### src/rtl/audio_serial_port_transceiver.sv
// audio_serial_port_transceiver: BCLK/LRCK master with LJ or I2S DAC
// serialiser and ADC deserialiser for the WM8731 audio path.
module audio_serial_port_transceiver #(
  parameter int CLK_RATE_HZ = 50000000,
  parameter int SAMPLE_RATE = 48000,
  parameter int SAMPLE_BITS = 16,
  parameter int SLOT_BITS   = 32,
  parameter int FORMAT      = 0
) (
  input  logic                   CLK,
  input  logic                   RESET,
  input  logic                   ENABLE,
  output logic                   BUSY,
  input  logic [SAMPLE_BITS-1:0] DAC_LCHAN_DATA,
  input  logic [SAMPLE_BITS-1:0] DAC_RCHAN_DATA,
  output logic                   DAC_LCHAN_TRIG,
  output logic                   DAC_RCHAN_TRIG,
  output logic [SAMPLE_BITS-1:0] ADC_LCHAN_DATA,
  output logic [SAMPLE_BITS-1:0] ADC_RCHAN_DATA,
  output logic                   ADC_LCHAN_READY,
  output logic                   ADC_RCHAN_READY,
  output logic                   AUD_BCLK,
  output logic                   AUD_DACLRCK,
  output logic                   AUD_ADCLRCK,
  output logic                   AUD_DACDAT,
  input  logic                   AUD_ADCDAT,
  output logic                   LAD_AUD_BCLK,
  output logic                   LAD_AUD_DACLRCK,
  output logic                   LAD_AUD_DACDAT,
  output logic                   LAD_AUD_ADCLRCK,
  output logic                   LAD_AUD_ADCDAT
);

  localparam int SB = SAMPLE_BITS;
  localparam int S  = SLOT_BITS;
  localparam int D  = FORMAT;
  localparam int BCLK_HALF = CLK_RATE_HZ / (SAMPLE_RATE * 4 * SLOT_BITS);
  localparam int HW = (BCLK_HALF >= 2) ? $clog2(BCLK_HALF) : 1;
  localparam int BW = $clog2(2 * S);

  localparam logic [HW-1:0] HC_LAST   = HW'(BCLK_HALF - 1);
  localparam logic [BW-1:0] BI_LAST   = BW'(2 * S - 1);
  localparam logic [BW-1:0] BI_RSTART = BW'(S);
  localparam logic          L_LVL     = (FORMAT == 0);

  if (BCLK_HALF < 2) begin : g_chk_div
    $error("BCLK_HALF must be at least 2");
  end
  if (SLOT_BITS < SAMPLE_BITS + FORMAT) begin : g_chk_slot
    $error("SLOT_BITS too small for SAMPLE_BITS and FORMAT");
  end

  typedef enum logic [1:0] {IDLE, RUN, DRAIN} state_e;

  state_e           state_q, state_d;
  logic [HW-1:0]    hc_q, hc_d;
  logic [BW-1:0]    bi_q, bi_d;
  logic             bclk_q, bclk_d;
  logic             lrck_q, lrck_d;
  logic             dac_q, dac_d;
  logic [SB-1:0]    tx_q, tx_d;
  logic [SB-1:0]    rx_q, rx_d;
  logic [SB-1:0]    adc_l_q, adc_l_d;
  logic [SB-1:0]    adc_r_q, adc_r_d;
  logic             trig_l_q, trig_l_d;
  logic             trig_r_q, trig_r_d;
  logic             rdy_l_q, rdy_l_d;
  logic             rdy_r_q, rdy_r_d;

  logic [BW-1:0]    nxt_bi;
  logic [BW-1:0]    cur_p;
  logic [BW-1:0]    nxt_p;
  logic [SB-1:0]    src;
  logic             hc_term;
  logic             rise;
  logic             fall;
  logic             in_data;

  function automatic logic [BW-1:0] pos(input logic [BW-1:0] b);
    return (b >= BI_RSTART) ? b - BI_RSTART : b;
  endfunction

  // Bit sent at slot position p; zero outside the data window.
  function automatic logic tx_bit(input logic [SB-1:0] s,
                                  input logic [BW-1:0] p);
    logic b;
    b = 1'b0;
    for (int k = 0; k < SB; k++)
      if (int'(p) == k + D) b = s[SB-1-k];
    return b;
  endfunction

  always_comb begin
    state_d  = state_q;
    hc_d     = hc_q;
    bclk_d   = bclk_q;
    bi_d     = bi_q;
    lrck_d   = lrck_q;
    dac_d    = dac_q;
    tx_d     = tx_q;
    rx_d     = rx_q;
    adc_l_d  = adc_l_q;
    adc_r_d  = adc_r_q;
    trig_l_d = 1'b0;
    trig_r_d = 1'b0;
    rdy_l_d  = 1'b0;
    rdy_r_d  = 1'b0;
    src      = tx_q;
    nxt_bi   = (bi_q == BI_LAST) ? '0 : bi_q + 1'b1;
    cur_p    = pos(bi_q);
    nxt_p    = pos(nxt_bi);
    hc_term  = (hc_q == HC_LAST);
    rise     = hc_term & ~bclk_q;
    fall     = hc_term & bclk_q;
    in_data  = (int'(cur_p) >= D) && (int'(cur_p) < D + SB);
    case (state_q)
      IDLE: begin
        if (ENABLE) begin
          state_d  = RUN;
          hc_d     = '0;
          bclk_d   = 1'b0;
          bi_d     = '0;
          lrck_d   = L_LVL;
          tx_d     = DAC_LCHAN_DATA;
          trig_l_d = 1'b1;
          dac_d    = tx_bit(DAC_LCHAN_DATA, '0);
        end
      end
      RUN, DRAIN: begin
        if (state_q == RUN && !ENABLE) state_d = DRAIN;
        hc_d = hc_term ? '0 : hc_q + 1'b1;
        if (hc_term) bclk_d = ~bclk_q;
        if (rise && in_data) begin
          rx_d = {rx_q[SB-2:0], AUD_ADCDAT};
          if (int'(cur_p) == D + SB - 1) begin
            if (bi_q < BI_RSTART) begin
              adc_l_d = rx_d;
              rdy_l_d = 1'b1;
            end else begin
              adc_r_d = rx_d;
              rdy_r_d = 1'b1;
            end
          end
        end
        if (fall) begin
          if (state_q == DRAIN && bi_q == BI_LAST) begin
            state_d = IDLE;
            hc_d    = '0;
            bclk_d  = 1'b0;
            bi_d    = '0;
            lrck_d  = 1'b0;
            dac_d   = 1'b0;
          end else begin
            bi_d   = nxt_bi;
            lrck_d = (nxt_bi < BI_RSTART) ? L_LVL : ~L_LVL;
            if (nxt_bi == '0) begin
              src      = DAC_LCHAN_DATA;
              tx_d     = src;
              trig_l_d = 1'b1;
            end else if (nxt_bi == BI_RSTART) begin
              src      = DAC_RCHAN_DATA;
              tx_d     = src;
              trig_r_d = 1'b1;
            end
            dac_d = tx_bit(src, nxt_p);
          end
        end
      end
      default: state_d = IDLE;
    endcase
  end

  always_ff @(posedge CLK or posedge RESET) begin
    if (RESET) begin
      state_q  <= IDLE;
      hc_q     <= '0;
      bclk_q   <= 1'b0;
      bi_q     <= '0;
      lrck_q   <= 1'b0;
      dac_q    <= 1'b0;
      tx_q     <= '0;
      rx_q     <= '0;
      adc_l_q  <= '0;
      adc_r_q  <= '0;
      trig_l_q <= 1'b0;
      trig_r_q <= 1'b0;
      rdy_l_q  <= 1'b0;
      rdy_r_q  <= 1'b0;
    end else begin
      state_q  <= state_d;
      hc_q     <= hc_d;
      bclk_q   <= bclk_d;
      bi_q     <= bi_d;
      lrck_q   <= lrck_d;
      dac_q    <= dac_d;
      tx_q     <= tx_d;
      rx_q     <= rx_d;
      adc_l_q  <= adc_l_d;
      adc_r_q  <= adc_r_d;
      trig_l_q <= trig_l_d;
      trig_r_q <= trig_r_d;
      rdy_l_q  <= rdy_l_d;
      rdy_r_q  <= rdy_r_d;
    end
  end

  assign BUSY            = (state_q != IDLE);
  assign DAC_LCHAN_TRIG  = trig_l_q;
  assign DAC_RCHAN_TRIG  = trig_r_q;
  assign ADC_LCHAN_DATA  = adc_l_q;
  assign ADC_RCHAN_DATA  = adc_r_q;
  assign ADC_LCHAN_READY = rdy_l_q;
  assign ADC_RCHAN_READY = rdy_r_q;
  assign AUD_BCLK        = bclk_q;
  assign AUD_DACLRCK     = lrck_q;
  assign AUD_ADCLRCK     = lrck_q;
  assign AUD_DACDAT      = dac_q;
  assign LAD_AUD_BCLK    = bclk_q;
  assign LAD_AUD_DACLRCK = lrck_q;
  assign LAD_AUD_DACDAT  = dac_q;
  assign LAD_AUD_ADCLRCK = lrck_q;
  assign LAD_AUD_ADCDAT  = AUD_ADCDAT;

endmodule
### config.mk
export PLATFORM = ihp-sg13g2
export DESIGN_NAME = audio_serial_port_transceiver
export DESIGN_NICKNAME = d
export VERILOG_FILES = /design/src/rtl/audio_serial_port_transceiver.sv
export SDC_FILE = /design/constraint.sdc
export NUM_CORES = 1
export LEC_CHECK = 0
export ABC_CLOCK_PERIOD_IN_PS = 3700
export BUFFER_PORTS_ARGS = -buffer_cell sg13g2_buf_2
export CELL_PAD_IN_SITES_DETAIL_PLACEMENT = 0
export CELL_PAD_IN_SITES_GLOBAL_PLACEMENT = 1
export CORE_MARGIN = 20
export CORE_UTILIZATION = 48
export CTS_BUF_LIST = sg13g2_buf_16
export DETAILED_ROUTE_END_ITERATION = 6
export GPL_TIMING_DRIVEN = 0
export MAX_ROUTING_LAYER = Metal4
export PLACE_DENSITY_LB_ADDON = 0.3
export SETUP_SLACK_MARGIN = 0.02
export SLEW_MARGIN = 5
export SYNTH_ARGS = -nofsm -noshare
export SYNTH_HDL_FRONTEND = slang
export SYNTH_SLANG_ARGS = --single-unit
export TNS_END_PERCENT = 50
### constraint.sdc
create_clock -name CLK -period 3.7 [get_ports CLK]
set_input_delay 0.185 -clock CLK [delete_from_list [all_inputs] [get_ports CLK]]
set_output_delay 0.185 -clock CLK [all_outputs]
set_load 0.02 [all_outputs]
==> metrics.md, run 1 <==
| Metric | Value |
|---|---|
| Status | `finished, violations left` |
| Failing checks | `fanout limit` |
| Ports | `around 80` |
| Peak supply drop | `between 4 and 5 mV` |
| CP Max Fanout | `8` |
| Mapped Area | `between 6000 and 7000 µm²` |
| YS warnings | `1` |
| H-tree lvl count | `4` |
| Drc violations | `0` |
| Initial antenna violation count | `0` |
| Num CTS Buffers | `17` |
| Metal2 WL | `7020 µm` |
| GPL Wtd Cong | `just under 0.7` |
| Metal4 Wirelength | `roughly 210 µm` |
| Placeable Area | `roughly 14,000 µm²` |
| Maxcap violations | `0` |
| Vias in the first global route | `~3.3k` |
| Antenna Cells | `0` |
| Final Net Count | `535` |
| Final instance area | `8690 µm²` |
| Post-route clock period utilization | `0.533` |
| Clk_skew | `about 0.0066 ns` |
| Setup ws final | `1.73 ns` |
| Hold Path Class | `in -> reg` |
| Uppermost routed layer | `Metal4` |
| PortBufs | `a little over 80` |
| Clock sink total | `80` |
| Register area share after synthesis | `0.565` |
| Crit. End Element | `flip-flop` |
| Max-fanout violation count | `1` |
| Mapped Cells | `366` |
| Net Sw Frac | `0.200` |
| CTS resizes | `0` |
| Setup WS pre-CTS | `1.77 ns` |
| WL Metal3 | `between 6000 and 7000 µm` |
| Die H | `160 µm` |
| Pre-antenna DRT Iters | `4` |
| Most common cell after layout, fill and taps aside | `buf_2` |
| Max-slew violations | `0` |
| Tap Count | `0` |
| Worst Setup Start Kind | `flip-flop` |
| Tot GR Track Use | `0.101` |
| Syn_area_per_cell | `19.0 µm²` |
| CTS tree | `built` |
| P_leak | `approximately 400 nW` |
| RSZ-0062 raised after global routing | `false` |
| Total gr overflow | `0` |
| Share of layout cells above drive strength 1 | `0.221` |
| Std cell rows | `31` |
| Commonest non-fill, non-tap cells in the layout | `buf_2 (86), dfrbpq_1 (80), buf_1 (53)` |
| Routed wire per std cell | `~27 µm` |
| DR iter-0 viols | `roughly 140` |
| Synth cell types | `31` |
| Placed cell areas | `a little under 8000 µm²` |
| Switching pwr | `0.538 mW` |
| Vias per cell | `roughly 6` |
| Largest net degree at the start of global routing | `17` |
| Sequential share of power | `0.513` |
| Endpoints failing setup | `0` |
| Final Routed Wirelength | `around 13,000 µm` |
| Power density over the cells | `between 300 and 400 nW/µm²` |
| #FFs+latches synth | `80` |
| DR vias | `roughly 3k` |
| Clk slew on worst S/H paths | `0.02 ns` |
| Critical path arrival | `2.05 ns` |
| Worst slew pin tran | `0.405 ns` |
| Max Freq | `between 500 and 600 MHz` |
| First-pass GRT wire length | `about 21,000 µm` |
| DRT antenna net count | `0` |
| Clk buf depth | `2` |
| Post-CTS Repair Setup Buffers | `0` |
| Slew margin rel. | `0.839` |
| Worst skew pair latency | `about 0.21 ns` |
| Root buf cell | `buf_16` |
| Dpl hpwl | `about 11,000 µm` |
| Hold-fix buffers at CTS | `0` |
| Final Hold Fails | `0` |
| Post-layout minimum cycle time | `approximately 2 ns` |
| Top_reg_cell synth | `dfrbpq_1` |
| Full die area | `between 20,000 and 30,000 µm²` |
| Initial Util | `0.494` |
| Clock power share | `0.344` |
| Width of the chip | `between 150 and 200 µm` |
| Synthesized Nets | `402` |
| Fin Setup TNS | `0 ns` |
| Path type of the worst setup path | `reg -> reg` |
| Worst endpoint required time | `approximately 3.8 ns` |
| Area delta synth->final | `25.1%` |
| Combinational share of power | `0.144` |
| Power Internal | `2.15 mW` |
[final cells by class]
class                           instances  area (µm²)
Buffer                                 29         258
Multi-Input combinational cell        230        2620
Inverter                               27         147
Sequential cell                        80        3920
Timing Repair Buffer                  114         974
Clock buffer                           17         771
Fill cell                             707        5370
[worst max-delay path: stages, from the launching register on]
cell and delay, ns:
dfrbpq_1 0.17, buf_4 0.09, buf_1 0.16, and4_1 0.18, buf_2 0.12, nand3_1 0.18
o21ai_1 0.20, a21oi_1 0.15, buf_2 0.11, buf_1 0.14, buf_2 0.11, buf_1 0.14
a22oi_1 0.09
[synth_stat cells, types with 7 or more instances]
cell type / instances / share of area
dfrbpq_1: 80 / 0.56
mux2_1: 50 / 0.13
o21ai_1: 48 / 0.063
inv_1: 27 / 0.021
buf_1: 20 / 0.021
nor2_1: 19 / 0.020
nand3_1: 18 / 0.024
a22oi_1: 16 / 0.025
nand2b_1: 14 / 0.018
nand2_1: 13 / 0.014
nor3_1: 7 / 0.0091
[final timing paths]
path	from	to	slack, ns	cells past startpoint
worst max-delay path	bi_q[1]$_DFFE_PP0P_	tx_q[8]$_DFFE_PP0P_	1.73	12
worst min-delay path	ENABLE	state_q[0]$_DFFE_PP0P_	0.18	2
worst max register to register	bi_q[1]$_DFFE_PP0P_	tx_q[8]$_DFFE_PP0P_	1.73	12
worst min register to register	tx_q[0]$_DFFE_PP0P_	tx_q[0]$_DFFE_PP0P_	0.29	2
max in group asynchronous	RESET	ADC_RCHAN_DATA[4]$_DFFE_PP0P_	2.60	6
min in group asynchronous	RESET	ADC_RCHAN_DATA[7]$_DFFE_PP0P_	0.53	4
[logic make-up (layout without fill, tap and decap cells)]
logic type / count (synthesis) / in the layout / synth area share
flip-flops: 80 / 80 / 0.565
AND/OR/NAND/NOR: 100 / 100 / 0.130
AO/OA/AOI/OAI: 76 / 76 / 0.108
XOR/XNOR: 4 / 4 / 0.00836
buffers and inverters: 56 / 187 / 0.0583
multiplexers: 50 / 50 / 0.131
[metal layers]
layer   GRT usage  up-vias
Metal3      0.120       52
Metal5          -        -
Metal4          0        0
Metal1          -     1608
Metal2      0.179     1376
[sequential cells by signal, summed over array words and instances (netlist names)]
register / flops
DAC_RCHAN_TRIG: 1
bi_q: 6
state_q: 2
AUD_BCLK: 1
hc_q: 3
DAC_LCHAN_TRIG: 1
AUD_ADCLRCK: 1
ADC_RCHAN_READY: 1
ADC_LCHAN_READY: 1
ADC_LCHAN_DATA: 16
ADC_RCHAN_DATA: 16
AUD_DACDAT: 1
rx_q: 15
tx_q: 15
[per-stage QoR]
step / power [mW] / std cells / util / hold slack, ns
6_report: 2.68 / 497 / 0.618 / 0.178
5_1_grt: 2.79 / 497 / 0.618 / 0.177
4_1_cts: 2.70 / 497 / 0.618 / 0.165
3_5_place_dp: 1.77 / 480 / 0.563 / 0.289
3_3_place_gp: 1.74 / 447 / 0.546 / 0.287
2_1_floorplan: 1.64 / 366 / - / 0.273
[power groups by stage]
stage	Sequential, mW	Clock, mW	Combinational (mW)
global placement	1.39	0	0.355
CTS	1.38	0.933	0.387
finish	1.38	0.923	0.385
floorplan	1.38	0	0.258
global route	1.39	0.964	0.436
detailed placement	1.38	0	0.384
(Power assumes the default switching activity.)
==> inputs of run 2 (changes only) <==
--- a/config.mk
+++ b/config.mk
@@ -5,12 +5,13 @@
 export SDC_FILE = /design/constraint.sdc
 export NUM_CORES = 1
 export LEC_CHECK = 0
-export ABC_CLOCK_PERIOD_IN_PS = 3700
+export ABC_AREA = 1
+export ABC_CLOCK_PERIOD_IN_PS = 1600
 export BUFFER_PORTS_ARGS = -buffer_cell sg13g2_buf_2
 export CELL_PAD_IN_SITES_DETAIL_PLACEMENT = 0
 export CELL_PAD_IN_SITES_GLOBAL_PLACEMENT = 1
 export CORE_MARGIN = 20
-export CORE_UTILIZATION = 48
+export CORE_UTILIZATION = 39
 export CTS_BUF_LIST = sg13g2_buf_16
 export DETAILED_ROUTE_END_ITERATION = 6
 export GPL_TIMING_DRIVEN = 0
==> constraint.sdc (replaced) <==
create_clock -name CLK -period 1.6 [get_ports CLK]
set_input_delay 0.08 -clock CLK [delete_from_list [all_inputs] [get_ports CLK]]
set_output_delay 0.08 -clock CLK [all_outputs]
set_load 0.02 [all_outputs]
==> run 2 against run 1 <==
- the flow still finishes with violations (fanout limit)
- final cell count increased by 30%
- routed wire length rose by 29%
- clock skew up 0.0038 ns
- worst setup slack lost 1.7 ns
- largest cell class unchanged
- fmax rose by 29%
- register-to-register slack got worse by 1.7 ns
- hold slack lost 0.11 ns
- area after synthesis is 2.5% higher
- combinational power grew to 4.4 times the previous value
- largest power group unchanged
- final area is 10% higher
==> metrics.md, run 2 <==
| Metric | Value |
|---|---|
| Reg2reg end | `AUD_DACDAT$_DFFE_PP0P_ (was tx_q[8]$_DFFE_PP0P_)` |
| Routed wire per std cell | `26.9 µm (was 27.1 µm)` |
| Std cell rows | `35 (was 31)` |
| Clk slew on worst S/H paths | `0.02 ns (about the same)` |
| Top-area cell type share of the netlist area | `0.551 (was 0.565)` |
| Leading area contributor after synthesis | `dfrbpq_1 (unchanged)` |
| WP buf/inv | `5 (was 7)` |
| Mapped Cells | `474 (was 366)` |
| Clock sink total | `80 (unchanged)` |
| Compound-Gate Fraction of Synth Area | `0.130 (was 0.108)` |
| Tot GR Track Use | `0.108 (was 0.101)` |
| Endpoints failing setup | `0 (unchanged)` |
| #FFs+latches synth | `80 (unchanged)` |
| Antenna Cells | `0 (unchanged)` |
| Path type of the worst setup path | `reg -> reg (unchanged)` |
| Tap Count | `0 (unchanged)` |
| Crit path cell chain | `inv_4 > nor3_2 > buf_8 > nand2_2 > buf_8 > nor2_2 > buf_8 > buf_8 > nand2_1 > nand3_1 > nand2_1 > nand2_1 > a21oi_2 > nand2_2 > nand2_2 > nand2_2 > nand2_2 > a21oi_2 (was buf_4 > buf_1 > and4_1 > buf_2 > nand3_1 > o21ai_1 > a21oi_1 > buf_2 > buf_1 > buf_2 > buf_1 > a22oi_1)` |
| Fin util | `0.536 (was 0.618)` |
| Vias per cell | `5.81 (was 6.11)` |
| Synth cell count leaders | `nand2_1 (102), dfrbpq_1 (80), nor2_1 (58) (was dfrbpq_1 (80), mux2_1 (50), o21ai_1 (48))` |
| Hold Path Class | `in -> reg (unchanged)` |
| YS warnings | `1 (unchanged)` |
| Placeable Area | `17,800 µm² (was 14,100 µm²)` |
| Crit-path most repeated cell | `nand2_2` |
| Hold Path End | `state_q[0]$_DFFE_PP0P_ (unchanged)` |
| Hold depth | `3 (was 2)` |
| RSZ-0062 raised after global routing | `true (was false)` |
| Num CTS Buffers | `17 (unchanged)` |
| Worst reg-to-reg setup slack | `0.07 ns (was 1.73 ns)` |
| Status | `finished, violations left (unchanged)` |
| GPL Wtd Cong | `0.619 (was 0.679)` |
| Most common cell after layout, fill and taps aside | `buf_2 (unchanged)` |
| Fillers | `1,015 (was 707)` |
| Area delta synth->final | `34.4% (was 25.1%)` |
| Xor/xnor share of the synthesized area | `0.00408 (was 0.00836)` |
| Largest family of logic cells by synthesized area | `simple AND/OR/NAND/NOR gates (was multiplexers)` |
| Slew margin rel. | `0.890 (was 0.839)` |
| Worst Setup Start Kind | `flip-flop (unchanged)` |
| Crit. End Element | `flip-flop (unchanged)` |
| CP max stage cell | `dfrbpq_2 (was o21ai_1)` |
| Dpl hpwl | `13,000 µm (was 10,500 µm)` |
| PortBufs | `81 (unchanged)` |
| Max incr delay on CP | `0.21 ns (was 0.20 ns)` |
| R2r worst-path depth | `18 (was 12)` |
| Metal4 Wirelength | `677 µm (was 214 µm)` |
| Most frequent cell after synthesis | `nand2_1 (was dfrbpq_1)` |
| Pre-antenna DRT Iters | `4 (unchanged)` |
| HP Start | `ENABLE (unchanged)` |
| Max Freq | `652 MHz (was 507 MHz)` |
| Max-slew violations | `0 (unchanged)` |
| Simple-Gate Fraction of Synth Area | `0.233 (was 0.130)` |
| Root buf cell | `buf_16 (unchanged)` |
| DRT antenna net count | `0 (unchanged)` |
| Worst endpoint required time | `1.69 ns (was 3.78 ns)` |
| Synthesized Nets | `510 (was 402)` |
| H-tree lvl count | `4 (unchanged)` |
| Top cells by area, synth | `dfrbpq_1 (55%), nand2_1 (10%), a21oi_1 (7.1%) (was dfrbpq_1 (56%), mux2_1 (13%), o21ai_1 (6.3%))` |
| Initial antenna violation count | `0 (unchanged)` |
| WL Metal3 | `7370 µm (was 6250 µm)` |
| Share of layout cells above drive strength 1 | `0.271 (was 0.221)` |
| P_leak | `587 nW (was 398 nW)` |
| Largest delay share family, worst path | `simple AND/OR/NAND/NOR gates (was buffers and inverters)` |
| Width of the chip | `175 µm (was 160 µm)` |
| Ports | `82 (unchanged)` |
| Clk buf depth | `2 (unchanged)` |
| Post-layout minimum cycle time | `1.53 ns (was 1.97 ns)` |
| DR iter-0 viols | `165 (was 144)` |
| Worst setup path start | `bi_q[2]$_DFFE_PP0P_ (was bi_q[1]$_DFFE_PP0P_)` |
| CP Max Fanout | `8 (unchanged)` |
| Failing checks | `fanout limit (unchanged)` |
| Critical path arrival | `1.62 ns (was 2.05 ns)` |
| Maxcap violations | `0 (unchanged)` |
| Register area share after synthesis | `0.551 (was 0.565)` |
| Uppermost routed layer | `Metal4 (unchanged)` |
| Final Routed Wirelength | `17,400 µm (was 13,500 µm)` |
| Synth cell types | `24 (was 31)` |
| Top_reg_cell synth | `dfrbpq_1 (unchanged)` |
| Vias in the first global route | `3,899 (was 3,262)` |
| Initial Util | `0.399 (was 0.494)` |
| Post-route clock period utilization | `0.959 (was 0.533)` |
| Largest net degree at the start of global routing | `17 (unchanged)` |
| Clk_skew | `0.0104 ns (was 0.00659 ns)` |
| R2R Path Start | `bi_q[2]$_DFFE_PP0P_ (was bi_q[1]$_DFFE_PP0P_)` |
| Syn_area_per_cell | `15.0 µm² (was 19.0 µm²)` |
| Total gr overflow | `0 (unchanged)` |
| Hold slack | `0.0632 ns (was 0.178 ns)` |
| Die H | `175 µm (was 160 µm)` |
| Metal2 WL | `9320 µm (was 7020 µm)` |
| Worst slew pin tran | `0.275 ns (was 0.405 ns)` |
| Drc violations | `0 (unchanged)` |
| Final Net Count | `683 (was 535)` |
| Commonest non-fill, non-tap cells in the layout | `buf_2 (93), nand2_1 (92), dfrbpq_1 (73) (was buf_2 (86), dfrbpq_1 (80), buf_1 (53))` |
| Full die area | `30,700 µm² (was 25,700 µm²)` |
| Max-fanout violation count | `1 (unchanged)` |
| DR vias | `3,748 (was 3,036)` |
| Peak supply drop | `12.9 mV (was 4.15 mV)` |
| Hold-fix buffers at CTS | `0 (unchanged)` |
| First-pass GRT wire length | `26,700 µm (was 21,300 µm)` |
| CTS tree | `built (unchanged)` |
| Power density over the cells | `754 nW/µm² (was 309 nW/µm²)` |
| Final Hold Fails | `0 (unchanged)` |
| Multiplexer area fraction after synthesis | `0 (was 0.131)` |
| Worst skew pair latency | `0.22 ns (was 0.21 ns)` |
| Mapped Area | `7120 µm² (was 6940 µm²)` |
-- run 2: cell types whose count changed after synthesis, sizes merged, moves of 11 or more --
cell / previous run / this run
nor2: 19 / 60
nand2b: 15 / 4
a21oi: 6 / 57
nand2: 13 / 106
mux2: 50 / 0
o21ai: 48 / 24
inv: 27 / 53
-- run 2: worst max path at each step --
stage	endpoint	slack, ns	cells after the start
after floorplan	AUD_DACDAT$_DFFE_PP0P_	0.11	15
after global placement	AUD_DACDAT$_DFFE_PP0P_	-0.39	15
after detailed placement	tx_q[10]$_DFFE_PP0P_	-0.81	16
after CTS	AUD_DACDAT$_DFFE_PP0P_	0.02	18
after global routing	AUD_DACDAT$_DFFE_PP0P_	-0.02	18
final	AUD_DACDAT$_DFFE_PP0P_	0.07	18
-- run 2: per-layer routing --
layer	vias to the layer above	global-route usage
Metal1	1941	-
Metal2	1718	0.204
Metal3	89	0.115
Metal4	0	0.00133
Metal5	-	-
-- run 2: repair_timing --
item,CTS,global route
setup buffers,36,7
setup endpoints to repair,66,69
gates resized for setup,65,31
cloned,0,0
pin swaps,10,14
-- run 2: area by class of cell --
class | instances | area (µm²) | area share
buffer | 27 | 307 | 0.0321
clock buffer | 17 | 771 | 0.0806
inverter | 53 | 307 | 0.0321
multi-input combinational | 311 | 2690 | 0.282
sequential | 80 | 3930 | 0.411
timing repair buffer | 157 | 1560 | 0.163
-- run 2: power by group --
group / switching [mW] / internal, mW / total [mW]
Clock: 0.664 / 1.53 / 2.19
Combinational: 0.980 / 0.715 / 1.69
Sequential: 0.133 / 3.19 / 3.32
Total: 1.78 / 5.44 / 7.21
-- run 2: stage by stage --
step	total power [mW]	instance area (µm²)	cells	setup WS (ns)	TNS [ns]
2_1_floorplan	4.28	7120	474	0.109	0
3_3_place_gp	4.69	7850	555	-0.392	-15.00
3_5_place_dp	4.81	8130	593	-0.810	-26.81
4_1_cts	7.16	9420	641	0.0217	0
5_1_grt	7.52	9570	645	-0.0235	-0.0319
6_report	7.21	9570	645	0.0657	0
-- run 2: kinds of logic (layout without fill, tap and decap cells) --
kind of cell	after synthesis	in the layout
simple gates	211	211
compound gates	98	98
buf+inv	83	254
flops	80	80
xor+xnor	2	2
-- run 2: tightest hold or removal path, stage by stage --
cell and delay (ns):
buf_2 0.06, inv_1 0.04, nor2_1 0.05
==> inputs of run 3 (changes only) <==
--- a/config.mk
+++ b/config.mk
@@ -5,13 +5,12 @@
 export SDC_FILE = /design/constraint.sdc
 export NUM_CORES = 1
 export LEC_CHECK = 0
-export ABC_AREA = 1
 export ABC_CLOCK_PERIOD_IN_PS = 1600
 export BUFFER_PORTS_ARGS = -buffer_cell sg13g2_buf_2
 export CELL_PAD_IN_SITES_DETAIL_PLACEMENT = 0
 export CELL_PAD_IN_SITES_GLOBAL_PLACEMENT = 1
 export CORE_MARGIN = 20
-export CORE_UTILIZATION = 39
+export CORE_UTILIZATION = 40
 export CTS_BUF_LIST = sg13g2_buf_16
 export DETAILED_ROUTE_END_ITERATION = 6
 export GPL_TIMING_DRIVEN = 0
==> run 3 against run 2 <==
- the flow still finishes with violations (fanout limit)
- sequential share of layout area grew 2.8 points
- first-iteration DRC count fell by 22%
- final cell count fell by 20%
- largest cell class unchanged
- via count decreased by 19%
- largest power group unchanged
- power fell by 13%
==> metrics.md, run 3 (synthesis results as in run 1) <==
| Metric | Value |
|---|---|
| CP Max Fanout | `8 (unchanged)` |
| Placeable Area | `16,900 µm² (was 17,800 µm²)` |
| Worst reg-to-reg setup slack | `0.07 ns (about the same)` |
| Max-slew violations | `0 (unchanged)` |
| Path type of the worst setup path | `reg -> reg (unchanged)` |
| P_leak | `564 nW (was 587 nW)` |
| WL Metal3 | `6590 µm (was 7370 µm)` |
| R2r worst-path depth | `9 (was 18)` |
| Worst endpoint required time | `1.68 ns (was 1.69 ns)` |
| Tap Count | `0 (unchanged)` |
| Total gr overflow | `0 (unchanged)` |
| Critical path arrival | `1.62 ns (about the same)` |
| Fin Setup TNS | `0 ns (unchanged)` |
| Clk_skew | `0.0161 ns (was 0.0104 ns)` |
| Initial Util | `0.411 (was 0.399)` |
| Width of the chip | `172 µm (was 175 µm)` |
| Total power | `6.27 mW (was 7.21 mW)` |
| Hold depth | `2 (was 3)` |
| Post-route clock period utilization | `0.959 (about the same)` |
| Final Hold Fails | `0 (unchanged)` |
| Failing checks | `fanout limit (unchanged)` |
| Tot GR Track Use | `0.0889 (was 0.108)` |
| Antenna Cells | `0 (unchanged)` |
| Commonest non-fill, non-tap cells in the layout | `buf_2 (88), dfrbpq_1 (77), buf_1 (67) (was buf_2 (93), nand2_1 (92), dfrbpq_1 (73))` |
| Post-layout minimum cycle time | `1.53 ns (about the same)` |
| DR iter-0 viols | `129 (was 165)` |
| Full die area | `29,500 µm² (was 30,700 µm²)` |
| Maxcap violations | `0 (unchanged)` |
| Initial antenna violation count | `0 (unchanged)` |
| Dpl hpwl | `10,600 µm (was 13,000 µm)` |
| Max Freq | `652 MHz (about the same)` |
| Vias per cell | `5.86 (was 5.81)` |
| Slew margin rel. | `0.853 (was 0.890)` |
| Endpoints failing setup | `0 (unchanged)` |
| Final Net Count | `556 (was 683)` |
| DR vias | `3,034 (was 3,748)` |
| Pre-antenna DRT Iters | `4 (unchanged)` |
| Power density over the cells | `702 nW/µm² (was 754 nW/µm²)` |
| Most common cell after layout, fill and taps aside | `buf_2 (unchanged)` |
| Largest net degree at the start of global routing | `17 (unchanged)` |
| Status | `finished, violations left (unchanged)` |
| Final Routed Wirelength | `13,800 µm (was 17,400 µm)` |
| Hold-fix buffers at CTS | `0 (unchanged)` |
| Drc violations | `0 (unchanged)` |
| Vias in the first global route | `3,264 (was 3,899)` |
| Reg2reg end | `tx_q[3]$_DFFE_PP0P_ (was AUD_DACDAT$_DFFE_PP0P_)` |
| Share of layout cells above drive strength 1 | `0.237 (was 0.271)` |
| First-pass GRT wire length | `20,900 µm (was 26,700 µm)` |
| Fin util | `0.528 (was 0.536)` |
| R2R Path Start | `state_q[1]$_DFFE_PP0P_ (was bi_q[2]$_DFFE_PP0P_)` |
| HP Start | `ENABLE (unchanged)` |
| Peak supply drop | `15.0 mV (was 12.9 mV)` |
| Num CTS Buffers | `17 (unchanged)` |
| Worst slew pin tran | `0.368 ns (was 0.275 ns)` |
| Clk slew on worst S/H paths | `0.02 ns (about the same)` |
| Die H | `172 µm (was 175 µm)` |
| Worst skew pair latency | `0.22 ns (about the same)` |
| CTS tree | `built (unchanged)` |
| H-tree lvl count | `4 (unchanged)` |
| Worst Setup Start Kind | `flip-flop (unchanged)` |
| Routed wire per std cell | `26.6 µm (was 26.9 µm)` |
| Area delta synth->final | `28.6% (was 34.4%)` |
| Crit. End Element | `flip-flop (unchanged)` |
| Clk buf depth | `2 (unchanged)` |
| Clock sink total | `80 (unchanged)` |
| Root buf cell | `buf_16 (unchanged)` |
| Max-fanout violation count | `1 (unchanged)` |
| Hold Path End | `state_q[0]$_DFFE_PP0P_ (unchanged)` |
| Std cell rows | `34 (was 35)` |
| Metal4 Wirelength | `306 µm (was 677 µm)` |
| Metal2 WL | `6860 µm (was 9320 µm)` |
| GPL Wtd Cong | `0.666 (was 0.619)` |
| DRT antenna net count | `0 (unchanged)` |
| Ports | `82 (unchanged)` |
| Hold Path Class | `in -> reg (unchanged)` |
| PortBufs | `81 (unchanged)` |
[run 3: area by class of cell]
cell class,instances,area [µm²]
Fill cell,929,7970
Inverter,27,149
Clock buffer,17,771
Sequential cell,80,3920
Buffer,28,263
Timing Repair Buffer,136,1200
Multi-Input combinational cell,230,2630
[run 3: layer usage]
layer,vias up,part of all wire,track usage
Metal5,-,0,-
Metal4,0,0.022,0.00219
Metal3,40,0.48,0.110
Metal2,1353,0.50,0.149
Metal1,1641,-,-
[run 3: stage by stage]
stage               instances  worst slack, ns  instance area [µm²]  hold WS (ns)
floorplan                 366            0.199                 6940         0.180
global placement          447           -0.125                 7680         0.284
detailed placement        479           -0.376                 7910         0.290
CTS                       508           0.0167                 8820        0.0725
global route              518         -0.00516                 8930        0.0612
finish                    518           0.0660                 8930        0.0772
[run 3: repair_timing]
item	4_1_cts	5_1_grt
endpoints found under the setup margin	36	29
resized for setup	13	10
pin swaps	4	2
setup buffers	12	14
[run 3: report_power, final]
| part | switching (mW) | internal [mW] |
|---|---|---|
| Combinational | 0.543 | 0.400 |
| Sequential | 0.106 | 3.07 |
| Clock | 0.622 | 1.53 |
[run 3: worst max path at each step]
stage                                         end  depth (start not counted)                    from  slack [ns]
finish                        tx_q[3]$_DFFE_PP0P_                          9  state_q[1]$_DFFE_PP0P_        0.07
CTS                           tx_q[7]$_DFFE_PP0P_                         15     bi_q[1]$_DFFE_PP0P_        0.02
floorplan           ADC_LCHAN_DATA[0]$_DFFE_PP0P_                          7     hc_q[1]$_DFFE_PP0P_        0.20
global route                  tx_q[3]$_DFFE_PP0P_                         12     bi_q[1]$_DFFE_PP0P_      -0.005
detailed placement            tx_q[4]$_DFFE_PP0P_                         12     bi_q[1]$_DFFE_PP0P_       -0.38
global placement    ADC_LCHAN_DATA[1]$_DFFE_PP0P_                          7  state_q[1]$_DFFE_PP0P_       -0.13
[run 3: critical path: stages (launching register included)]
cell and delay, ns:
dfrbpq_1 0.21, xnor2_1 0.23, nor3_2 0.13, buf_1 0.19, o21ai_1 0.11, a21oi_2 0.11, o21ai_1 0.10, buf_2 0.11
buf_2 0.11, a22oi_1 0.10
